## src/rtl/led_pattern_gen.sv

```systemverilog
// led_pattern_gen: generates the three LED patterns (shift, shift2, flash)
// that the downstream sequence mux selects between. A programmable-rate
// prescaler produces a one-clock step tick, and all three patterns advance
// together on that tick.
//
// Optional build macro: LED_PINGPONG_EN
//   undefined : o_shift2_leds rotates one-hot toward the LSB.
//   defined   : o_shift2_leds bounces between LSB and MSB (ping-pong),
//               tracked by a one-bit direction register.
//
// Event priority at a clock edge: reset > rate change > terminal count.
// All outputs are registered.
module led_pattern_gen #(
  parameter int NB_LEDS  = 4,
  parameter int NB_COUNT = 32,
  parameter int COUNT_R0 = 2**22,
  parameter int COUNT_R1 = 2**23,
  parameter int COUNT_R2 = 2**24,
  parameter int COUNT_R3 = 2**25
) (
  input  logic               i_clk,
  input  logic               i_rst,
  input  logic               i_enable,
  input  logic [1:0]         i_rate_sel,
  output logic [NB_LEDS-1:0] o_shift_leds,
  output logic [NB_LEDS-1:0] o_shift2_leds,
  output logic [NB_LEDS-1:0] o_flash_leds,
  output logic               o_tick
);

  localparam logic [NB_COUNT-1:0] ONE = NB_COUNT'(1);

  // A period of zero clocks has no meaning; it is treated as one clock.
  localparam logic [NB_COUNT-1:0] RAW_R0   = NB_COUNT'(COUNT_R0);
  localparam logic [NB_COUNT-1:0] RAW_R1   = NB_COUNT'(COUNT_R1);
  localparam logic [NB_COUNT-1:0] RAW_R2   = NB_COUNT'(COUNT_R2);
  localparam logic [NB_COUNT-1:0] RAW_R3   = NB_COUNT'(COUNT_R3);
  localparam logic [NB_COUNT-1:0] LIMIT_R0 = (RAW_R0 == '0) ? ONE : RAW_R0;
  localparam logic [NB_COUNT-1:0] LIMIT_R1 = (RAW_R1 == '0) ? ONE : RAW_R1;
  localparam logic [NB_COUNT-1:0] LIMIT_R2 = (RAW_R2 == '0) ? ONE : RAW_R2;
  localparam logic [NB_COUNT-1:0] LIMIT_R3 = (RAW_R3 == '0) ? ONE : RAW_R3;

  localparam logic [NB_LEDS-1:0] LSB_HOT = NB_LEDS'(1);

  // Prescaler state
  logic [NB_COUNT-1:0] count;
  logic [NB_COUNT-1:0] count_d;
  logic [1:0]          rate_sel_q;
  logic [NB_COUNT-1:0] limit;
  logic                rate_change;
  logic                terminal;
  logic                tick_d;
  logic                step;

  // Next pattern values
  logic [NB_LEDS-1:0]  shift_d;
  logic [NB_LEDS-1:0]  shift2_d;
  logic [NB_LEDS-1:0]  flash_d;
  logic [NB_LEDS-1:0]  shift2_rst;

  // Period selection; while the rate is stable rate_sel_q equals i_rate_sel,
  // and on a change the count is cleared regardless of the limit.
  always_comb begin
    limit = LIMIT_R0;
    case (rate_sel_q)
      2'd0:    limit = LIMIT_R0;
      2'd1:    limit = LIMIT_R1;
      2'd2:    limit = LIMIT_R2;
      default: limit = LIMIT_R3;
    endcase
  end

  // Prescaler next state: rate change beats terminal count; enable low holds.
  always_comb begin
    rate_change = (i_rate_sel != rate_sel_q);
    terminal    = (count == (limit - ONE));
    count_d     = count;
    tick_d      = 1'b0;
    step        = 1'b0;
    if (rate_change) begin
      count_d = '0;
    end else if (i_enable) begin
      if (terminal) begin
        count_d = '0;
        tick_d  = 1'b1;
        step    = 1'b1;
      end else begin
        count_d = count + ONE;
      end
    end
  end

  // Shift rotates toward the MSB; flash toggles between all-zeros and all-ones.
  always_comb begin
    shift_d = o_shift_leds;
    flash_d = o_flash_leds;
    if (step) begin
      shift_d = {o_shift_leds[NB_LEDS-2:0], o_shift_leds[NB_LEDS-1]};
      flash_d = ~o_flash_leds;
    end
  end

`ifdef LED_PINGPONG_EN
  typedef enum logic {
    DIR_UP   = 1'b0,
    DIR_DOWN = 1'b1
  } dir_t;

  dir_t dir;
  dir_t dir_d;

  assign shift2_rst = LSB_HOT;

  // Ping-pong: move one place in the current direction and turn around as
  // soon as an end position is reached, so no position repeats at a turn.
  always_comb begin
    dir_d    = dir;
    shift2_d = o_shift2_leds;
    if (step) begin
      if (dir == DIR_UP) begin
        shift2_d = o_shift2_leds << 1;
        if (shift2_d[NB_LEDS-1]) dir_d = DIR_DOWN;
      end else begin
        shift2_d = o_shift2_leds >> 1;
        if (shift2_d[0]) dir_d = DIR_UP;
      end
    end
  end

  // Direction register
  always_ff @(posedge i_clk) begin
    if (i_rst) begin
      dir <= DIR_UP;
    end else begin
      dir <= dir_d;
    end
  end
`else
  assign shift2_rst = LSB_HOT << (NB_LEDS - 1);

  // Shift2 rotates toward the LSB.
  always_comb begin
    shift2_d = o_shift2_leds;
    if (step) begin
      shift2_d = {o_shift2_leds[0], o_shift2_leds[NB_LEDS-1:1]};
    end
  end
`endif

  // State registers; rate_sel_q samples the selector every cycle, reset too.
  always_ff @(posedge i_clk) begin
    rate_sel_q <= i_rate_sel;
    if (i_rst) begin
      count         <= '0;
      o_tick        <= 1'b0;
      o_shift_leds  <= LSB_HOT;
      o_shift2_leds <= shift2_rst;
      o_flash_leds  <= '0;
    end else begin
      count         <= count_d;
      o_tick        <= tick_d;
      o_shift_leds  <= shift_d;
      o_shift2_leds <= shift2_d;
      o_flash_leds  <= flash_d;
    end
  end

endmodule
```

## config.mk

```make
export PLATFORM = ihp-sg13g2
export DESIGN_NAME = led_pattern_gen
export DESIGN_NICKNAME = d
export VERILOG_FILES = /design/src/rtl/led_pattern_gen.sv
export SDC_FILE = /design/constraint.sdc
export NUM_CORES = 1
export LEC_CHECK = 0
export ABC_AREA = 1
export BUFFER_PORTS_ARGS = -buffer_cell sg13g2_buf_2
export CAP_MARGIN = 10
export CORE_AREA = 17 17 147 150
export CTS_CLUSTER_SIZE = 7
export DETAILED_ROUTE_END_ITERATION = 10
export DIE_AREA = 0 0 164 167
export PLACE_DENSITY = 0.41
export SYNTH_ARGS = -nofsm -noshare
export SYNTH_HDL_FRONTEND = slang
export SYNTH_SLANG_ARGS = --single-unit
```

## constraint.sdc

```tcl
create_clock -name i_clk -period 1.33 [get_ports i_clk]
set_input_delay 0.266 -clock i_clk [delete_from_list [all_inputs] [get_ports i_clk]]
set_output_delay 0.266 -clock i_clk [all_outputs]
set_load 0.02 [all_outputs]
```

Word level (Yosys, flattened, before mapping):

Index checks and enable logic that the tools add are counted.

* add/subtract/negate cells: 2
* bitwise operators: 1
* eq/ne operators: 4
* mux-type cells: 5
* reductions and logical operators: 2

Operator list (count)
* $pmux W26 S3: 1
* $add A32 B1 Y32 const B: 1
* $eq A32 B32 Y1: 1
* $mux W32: 1
* $sub A32 B1 Y32 const B: 1
* $not A4 Y4: 1
* $mux W1: 3
* $eq A2 B1 Y1 const B: 1
* $eq A2 B2 Y1 const B: 1
* $logic_not A2 Y1: 1
* $ne A2 B2 Y1: 1
* $reduce_or A2 Y1: 1

* bits of input ports: 5
* logic and storage cells: 20
* output and inout bits: 13
* flip-flop bits (word level): 47

Longest topological paths before layout:

Gate-level depths: netlist (run 1).

* word-level depth: 7
* depth in mapped cells: 11
* depth with buffers taken out: 11

Worst setup path after synthesis (run 1):

Ideal clock, no wire load.

* path type: input to register
* start: input port i_enable
* end: register count[21]
* setup time: 0.121 ns
* path buffers: 1
* data arrival time: 1.134 ns
* slack: 0.076 ns
* stages: 10
* data required time: 1.209 ns
* cell sequence: buf_8 -> inv_1 -> nor3_2 -> and2_2 -> nand3_1 -> nor3_2 -> inv_1 -> nor2b_1 -> nor2_1 -> nor2_1

RTL lines
* start: declaration: RTL line 23 `input logic i_enable,`
* end signal: assignment: RTL line 160 `count <= count_d;`
* end: declaration: RTL line 46 `logic [NB_COUNT-1:0] count;`

Worst setup path after layout (run 1):

* start: register count[4]
* end: register count[28]

* cells in the longest elaborated chain, start to end: 2
* elaborated cells on any way between the ends: 3
* those cells by class: 1 x add/sub; 1 x eq/ne; 1 x mux

Ends and longest elaborated chain
* $add A32 B1 Y32 or $eq A32 B32 Y1 (tied branches): RTL line 88, 76
* $mux W32 (*): RTL line 83 `if (terminal) begin`

Mark *: on every way between the ends. The rest lies on a longest branch, timed or not.
A chain may end at the register's enable or synchronous reset.

==> flow_summary.ini, run 1 <==
[layout]
area_growth_syn_to_layout_pct = 27.8
n_fill_cell = 1148
drive_gt1_share_pct = 25.8
antenna_cells = 0
layout_common_cells = 47 x tiehi, 43 x nor2_1, 41 x buf_1, 32 x dfrbpq_1, 26 x nor3_1
fin_cells = 384
seq_area_sq_um = 2330
layout_commonest_cell = tiehi
final_nets = 390
multi_input_area_sq_um = 1750

[floorplanning]
ios = 18
fp.dieArea_sq_um = 27400
coreArea_sq_um = 16700
fp.dieW_microns = 164
start_util_pct = 24.9
rows = 34
die-height_microns = 167
tap_cells = 0

[sta]
hold_viol = 0
fin_skew_ps = 6.77
setup_violations = 1
whs_ps = 131
grt_setup_unrepaired = yes
period_share_pct = 100
worst_pin_slew_ps = 167
drv_fanout = 0
maxSlewViolCount = 0
fin_ws_ps = -0.602
fin_crit_ps = 1330
fmax_mhz = 752
max_slew_margin_pct = 93.3

[worst_setup_path]
crit_arrival_ps = 1450
cp_top_family = simple AND/OR/NAND/NOR gates
path_buf_inv = 2
worst_ep_required_time_ps = 1450
slowest_stage = dfrbpq_2
crit_path_end_kind = flop
path_class = flop to flop
critical_path.max_fanout = 4
critPathLaunchType = flop
rrSetupSlack_ps = -0.6
reg2regPathDepth = 11
crit_chain = nand2_2 > nor2_2 > nand2_2 > nor3_2 > nand4_1 > buf_2 > nor3_2 > buf_1 > nand4_1 > nand2_1 > nor2b_2
r2r-end = count[28]$_SDFFE_PP0P_
cpPeakStageDelay_ps = 200
r2r_start = count[4]$_SDFFE_PP0P_

[routing]
antenna_left = 0
drt-metal2-wl_microns = 3940
wl_metal4_microns = 34
vias = 1905
drt_iter0_drc = 39
wl_metal3_microns = 3120
route.final.wire_length_microns = 7100
viasPerCell = 4.96
firstDrtPassIters = 4
post-route-drc-count = 0
wire_per_inst_microns = 18.5

[clock_tree]
cts_tree = done
h-tree-depth = 3
max-clock-path-buffers = 2
cts_sinks = 47
insertion_delay_ps = 230
clock-root-buffer = buf_4
cts_made_buffers = 9
holdBufCountCts = 0
clkTransAtPathRegs_ps = 50

[hold_path]
hold_class = input port to flop
hold_path_depth = 1
hold_start = i_rate_sel[1]
hold_end = rate_sel_q[1]$_DFF_P_

[synthesis]
postSynthAreaPerCell_sq_um = 15.6
ys_seq_area_share_pct = 55.5
synth.mux.area_fraction_pct = 0
ys_seq_elements = 47
ys_types = 25
netlist_instances = 266
synth_comb_area_leader = simple AND/OR/NAND/NOR gates
synthXorXnorAreaFrac_pct = 0.700
netlist_area_sq_um = 4150
synth_compound_area_share_pct = 3.94
synth_simple_gate_area_share_pct = 34.4
yosys_warnings = 1
synthFlopType = dfrbpq_1

[run]
drv_cap = 0

[place]
place.gp.congestion = 0.448
dp_cells = 352
hpwl_microns = 5320
numPortBuffers = 17

[power_and_ir_drop]
power_density_nw_per_um2 = 479
leakagePower_nw = 718
ir_drop_mv = 3.48

[global_route]
grt_pass1_vias = 1986
grt_max_degree = 9
grt_pass1_wl_microns = 11500
overflow = 0
grt_usage_pct = 3.75
antenna_found_initial = 0

[run_status]
failed_checks = setup timing
status = complete, but fails checks
where the power goes:
group / internal [mW] / switching (mW)
sequential: 1.90 / 0.00282
combinational: 0.0167 / 0.0464
clock: 0.251 / 0.319
total: 2.17 / 0.368
what timing repair did:
action,in CTS,in global routing
resized for setup,23,33
pin swaps,17,18
endpoints found under the hold margin,0,0
setup endpoints to repair,15,26
setup buffers,14,8
per-stage QoR:
step           TNS, ps  setup WS, ps  area, sq um  total power, mW  util (%)
2_1_floorplan        0          75.7         4480             1.97         -
3_3_place_gp      -370         -50.6         4780             1.99      28.7
3_5_place_dp      -206         -31.1         4780             1.99      28.7
4_1_cts          -53.2         -10.8         5100             2.57      30.6
5_1_grt          -2070          -138         5300             2.64      31.8
6_report        -0.602        -0.602         5300             2.54      31.8
kinds of logic (layout without fill, tap and decap cells):
kind of cell           Yosys count  in the layout
AO/OA/AOI/OAI                   18             18
XOR/XNOR                         2              2
buffers and inverters           32            104
flip-flops                      47             47
other                            1             47
AND/OR/NAND/NOR                166            166
sequential cells by signal (all words and copies together), names as in the netlist:
register,cells
o_shift_leds,4
count,32
o_shift2_leds,4
o_tick,1
rate_sel_q,2
o_flash_leds,4
synthesized netlist by cell type (2+ instances only):
| cell type | number | area share (%) |
|---|---|---|
| a21oi_1 | 12 | 2.6 |
| and2_1 | 2 | 0.44 |
| buf_1 | 4 | 0.70 |
| buf_8 | 2 | 1.1 |
| dfrbpq_1 | 47 | 56 |
| inv_1 | 25 | 3.3 |
| nand2_1 | 31 | 5.4 |
| nand2_2 | 4 | 1.0 |
| nand3_1 | 10 | 2.2 |
| nand4_1 | 5 | 1.3 |
| nor2_1 | 52 | 9.1 |
| nor2_2 | 4 | 1.0 |
| nor2b_1 | 13 | 2.8 |
| nor2b_2 | 3 | 0.92 |
| nor3_1 | 33 | 7.2 |
| nor3_2 | 4 | 1.6 |
| o21ai_1 | 6 | 1.3 |
| xnor2_1 | 2 | 0.70 |
cell type report:
type,instances,area share [%]
tie,47,6.43
clock buffer,9,2.46
timing repair buffer,68,11.2
multi-input combinational,186,33.0
clock inverter,1,0.103
sequential,47,43.9
inverter,26,2.94
routing by layer:
metal	global-route usage (%)	vias up	part of all wire, %
Metal5	0	-	0
Metal4	0	0	0.48
Metal3	6.38	8	44
Metal2	8.82	803	56
Metal1	-	1094	-
how the worst max path moves through the flow:
stage / start / to / slack, ps / cells after the start
6_report: count[4]$_SDFFE_PP0P_ / count[28]$_SDFFE_PP0P_ / -0.6 / 11
4_1_cts: count[27]$_SDFFE_PP0P_ / o_shift2_leds[3]$_SDFFE_PP1P_ / -10 / 10
3_3_place_gp: count[30]$_SDFFE_PP0P_ / o_shift_leds[0]$_SDFFE_PP1P_ / -50 / 10
2_1_floorplan: i_enable / count[21]$_SDFFE_PP0P_ / 80 / 10
3_5_place_dp: count[6]$_SDFFE_PP0P_ / count[28]$_SDFFE_PP0P_ / -30 / 9
5_1_grt: count[20]$_SDFFE_PP0P_ / o_shift_leds[0]$_SDFFE_PP1P_ / -140 / 9
(Power assumes the default switching activity.)
==> inputs of run 2 (changes only) <==
RECOVER_POWER = 100   (was default)
==> flow_summary.ini, run 2 (synthesis gave the netlist of run 1 again) <==
[worst_setup_path]
critPathLaunchType = flop
path_class = flop to flop
crit_chain = nand2_2 > nor2_1 > nand2_2 > nor3_2 > nand4_1 > buf_1 > nor3_2 > buf_1 > nand4_1 > nand2_1 > nor2b_2
cpPeakStageDelay_ps = 200
reg2regPathDepth = 11
critical_path.max_fanout = 4
crit_arrival_ps = 1470
r2r_start = count[10]$_SDFFE_PP0P_
worst_ep_required_time_ps = 1450
crit_path_end_kind = flop
rrSetupSlack_ps = -20
r2r-end = count[28]$_SDFFE_PP0P_
slowest_stage = dfrbpq_2

[floorplanning]
coreArea_sq_um = 16700
tap_cells = 0
rows = 34
fp.dieArea_sq_um = 27400
start_util_pct = 24.9
ios = 18
fp.dieW_microns = 164
die-height_microns = 167

[place]
numPortBuffers = 17
hpwl_microns = 5320
pre_cts_ws_ps = -31.1
dpl_cell_area_sq_um = 4780
place.gp.congestion = 0.448

[global_route]
grt_pass1_vias = 1986
overflow = 0
grt_pass1_wl_microns = 11500
grt_usage_pct = 3.75
grt_max_degree = 9
antenna_found_initial = 0

[run]
drv_cap = 0

[clock_tree]
max-clock-path-buffers = 2
cts_sinks = 47
holdBufCountCts = 0
cts_tree = done
cts_made_buffers = 9
insertion_delay_ps = 230
h-tree-depth = 3
clkTransAtPathRegs_ps = 50
clock-root-buffer = buf_4

[layout]
layout_commonest_cell = buf_1
largest_reg_flops = 32
layout_common_cells = 61 x buf_1, 47 x tiehi, 44 x nor2_1, 33 x dfrbpq_1, 26 x nor3_1
n_fill_cell = 1152
final_nets = 390
drive_gt1_share_pct = 19.8
postLayoutCellArea_sq_um = 5260
antenna_cells = 0
multi_input_area_sq_um = 1740
seq_area_sq_um = 2330
fin_util_pct = 31.6
area_growth_syn_to_layout_pct = 26.7
largest_register = count

[run_status]
failed_checks = setup timing
status = complete, but fails checks

[routing]
firstDrtPassIters = 4
post-route-drc-count = 0
vias = 1911
antenna_left = 0
route.final.wire_length_microns = 7080
wire_per_inst_microns = 18.4
viasPerCell = 4.98
drt_iter0_drc = 51

[sta]
period_share_pct = 102
whs_ps = 139
drv_fanout = 0
fin_skew_ps = 6.93
max_slew_margin_pct = 92.2
fmax_mhz = 740
fin_setup_tns_ps = -50.6
hold_viol = 0
worst_pin_slew_ps = 197
maxSlewViolCount = 0
fin_ws_ps = -20.9
grt_setup_unrepaired = yes
setup_violations = 7
fin_crit_ps = 1350

[hold_path]
hold_end = rate_sel_q[1]$_DFF_P_
hold_class = input port to flop
hold_path_depth = 1
hold_start = i_rate_sel[1]

[power_and_ir_drop]
ir_drop_mv = 3.72
power_density_nw_per_um2 = 483
leakagePower_nw = 720
==> run 2: worst max-delay path: cells and delay by family (launching register included) <==
family,cells,cell delay [ps]
and+or+nand+nor,9,790
buffers and inverters,2,240
DFF,1,200
==> run 2: where the power goes <==
group / internal (mW) / total [mW] / switching (mW)
registers: 1.90 / 1.90 / 0.00278
clock network: 0.252 / 0.573 / 0.321
logic: 0.0153 / 0.0614 / 0.0461
==> run 2: metrics by stage <==
| step | power (mW) | std cells |
|---|---|---|
| after global placement | 1.99 | 352 |
| after global routing | 2.64 | 384 |
| after floorplan | 1.97 | 312 |
| after CTS | 2.57 | 376 |
| final | 2.54 | 384 |
| after detailed placement | 1.99 | 352 |
==> run 2: worst max path at each step <==
| stage | startpoint | to | slack (ps) | cells past startpoint |
|---|---|---|---|---|
| 2_1_floorplan | i_enable | count[21]$_SDFFE_PP0P_ | 80 | 10 |
| 5_1_grt | count[20]$_SDFFE_PP0P_ | o_shift_leds[0]$_SDFFE_PP1P_ | -140 | 9 |
| 6_report | count[10]$_SDFFE_PP0P_ | count[28]$_SDFFE_PP0P_ | -20 | 11 |
| 3_5_place_dp | count[6]$_SDFFE_PP0P_ | count[28]$_SDFFE_PP0P_ | -30 | 9 |
| 3_3_place_gp | count[30]$_SDFFE_PP0P_ | o_shift_leds[0]$_SDFFE_PP1P_ | -50 | 10 |
| 4_1_cts | count[27]$_SDFFE_PP0P_ | o_shift2_leds[3]$_SDFFE_PP1P_ | -10 | 10 |
==> run 2: layer usage <==
| layer | routed length [microns] | GRT usage, % | vias up |
|---|---|---|---|
| Metal2 | 3930 | 8.82 | 807 |
| Metal3 | 3120 | 6.38 | 8 |
| Metal1 | - | - | 1096 |
| Metal5 | 0 | 0 | - |
| Metal4 | 23 | 0 | 0 |
==> run 2: layout make-up <==
class | count | area share (%)
Sequential cell | 47 | 44.3
Multi-Input combinational cell | 186 | 33.1
Timing Repair Buffer | 68 | 10.6
Tie cell | 47 | 6.49
Inverter | 26 | 2.97
Clock buffer | 9 | 2.49
Clock inverter | 1 | 0.104
==> run 2: what timing repair did <==
item,4_1_cts,5_1_grt
pin swaps,17,18
resized for setup,23,33
setup buffers,14,8
setup endpoints to repair,15,26
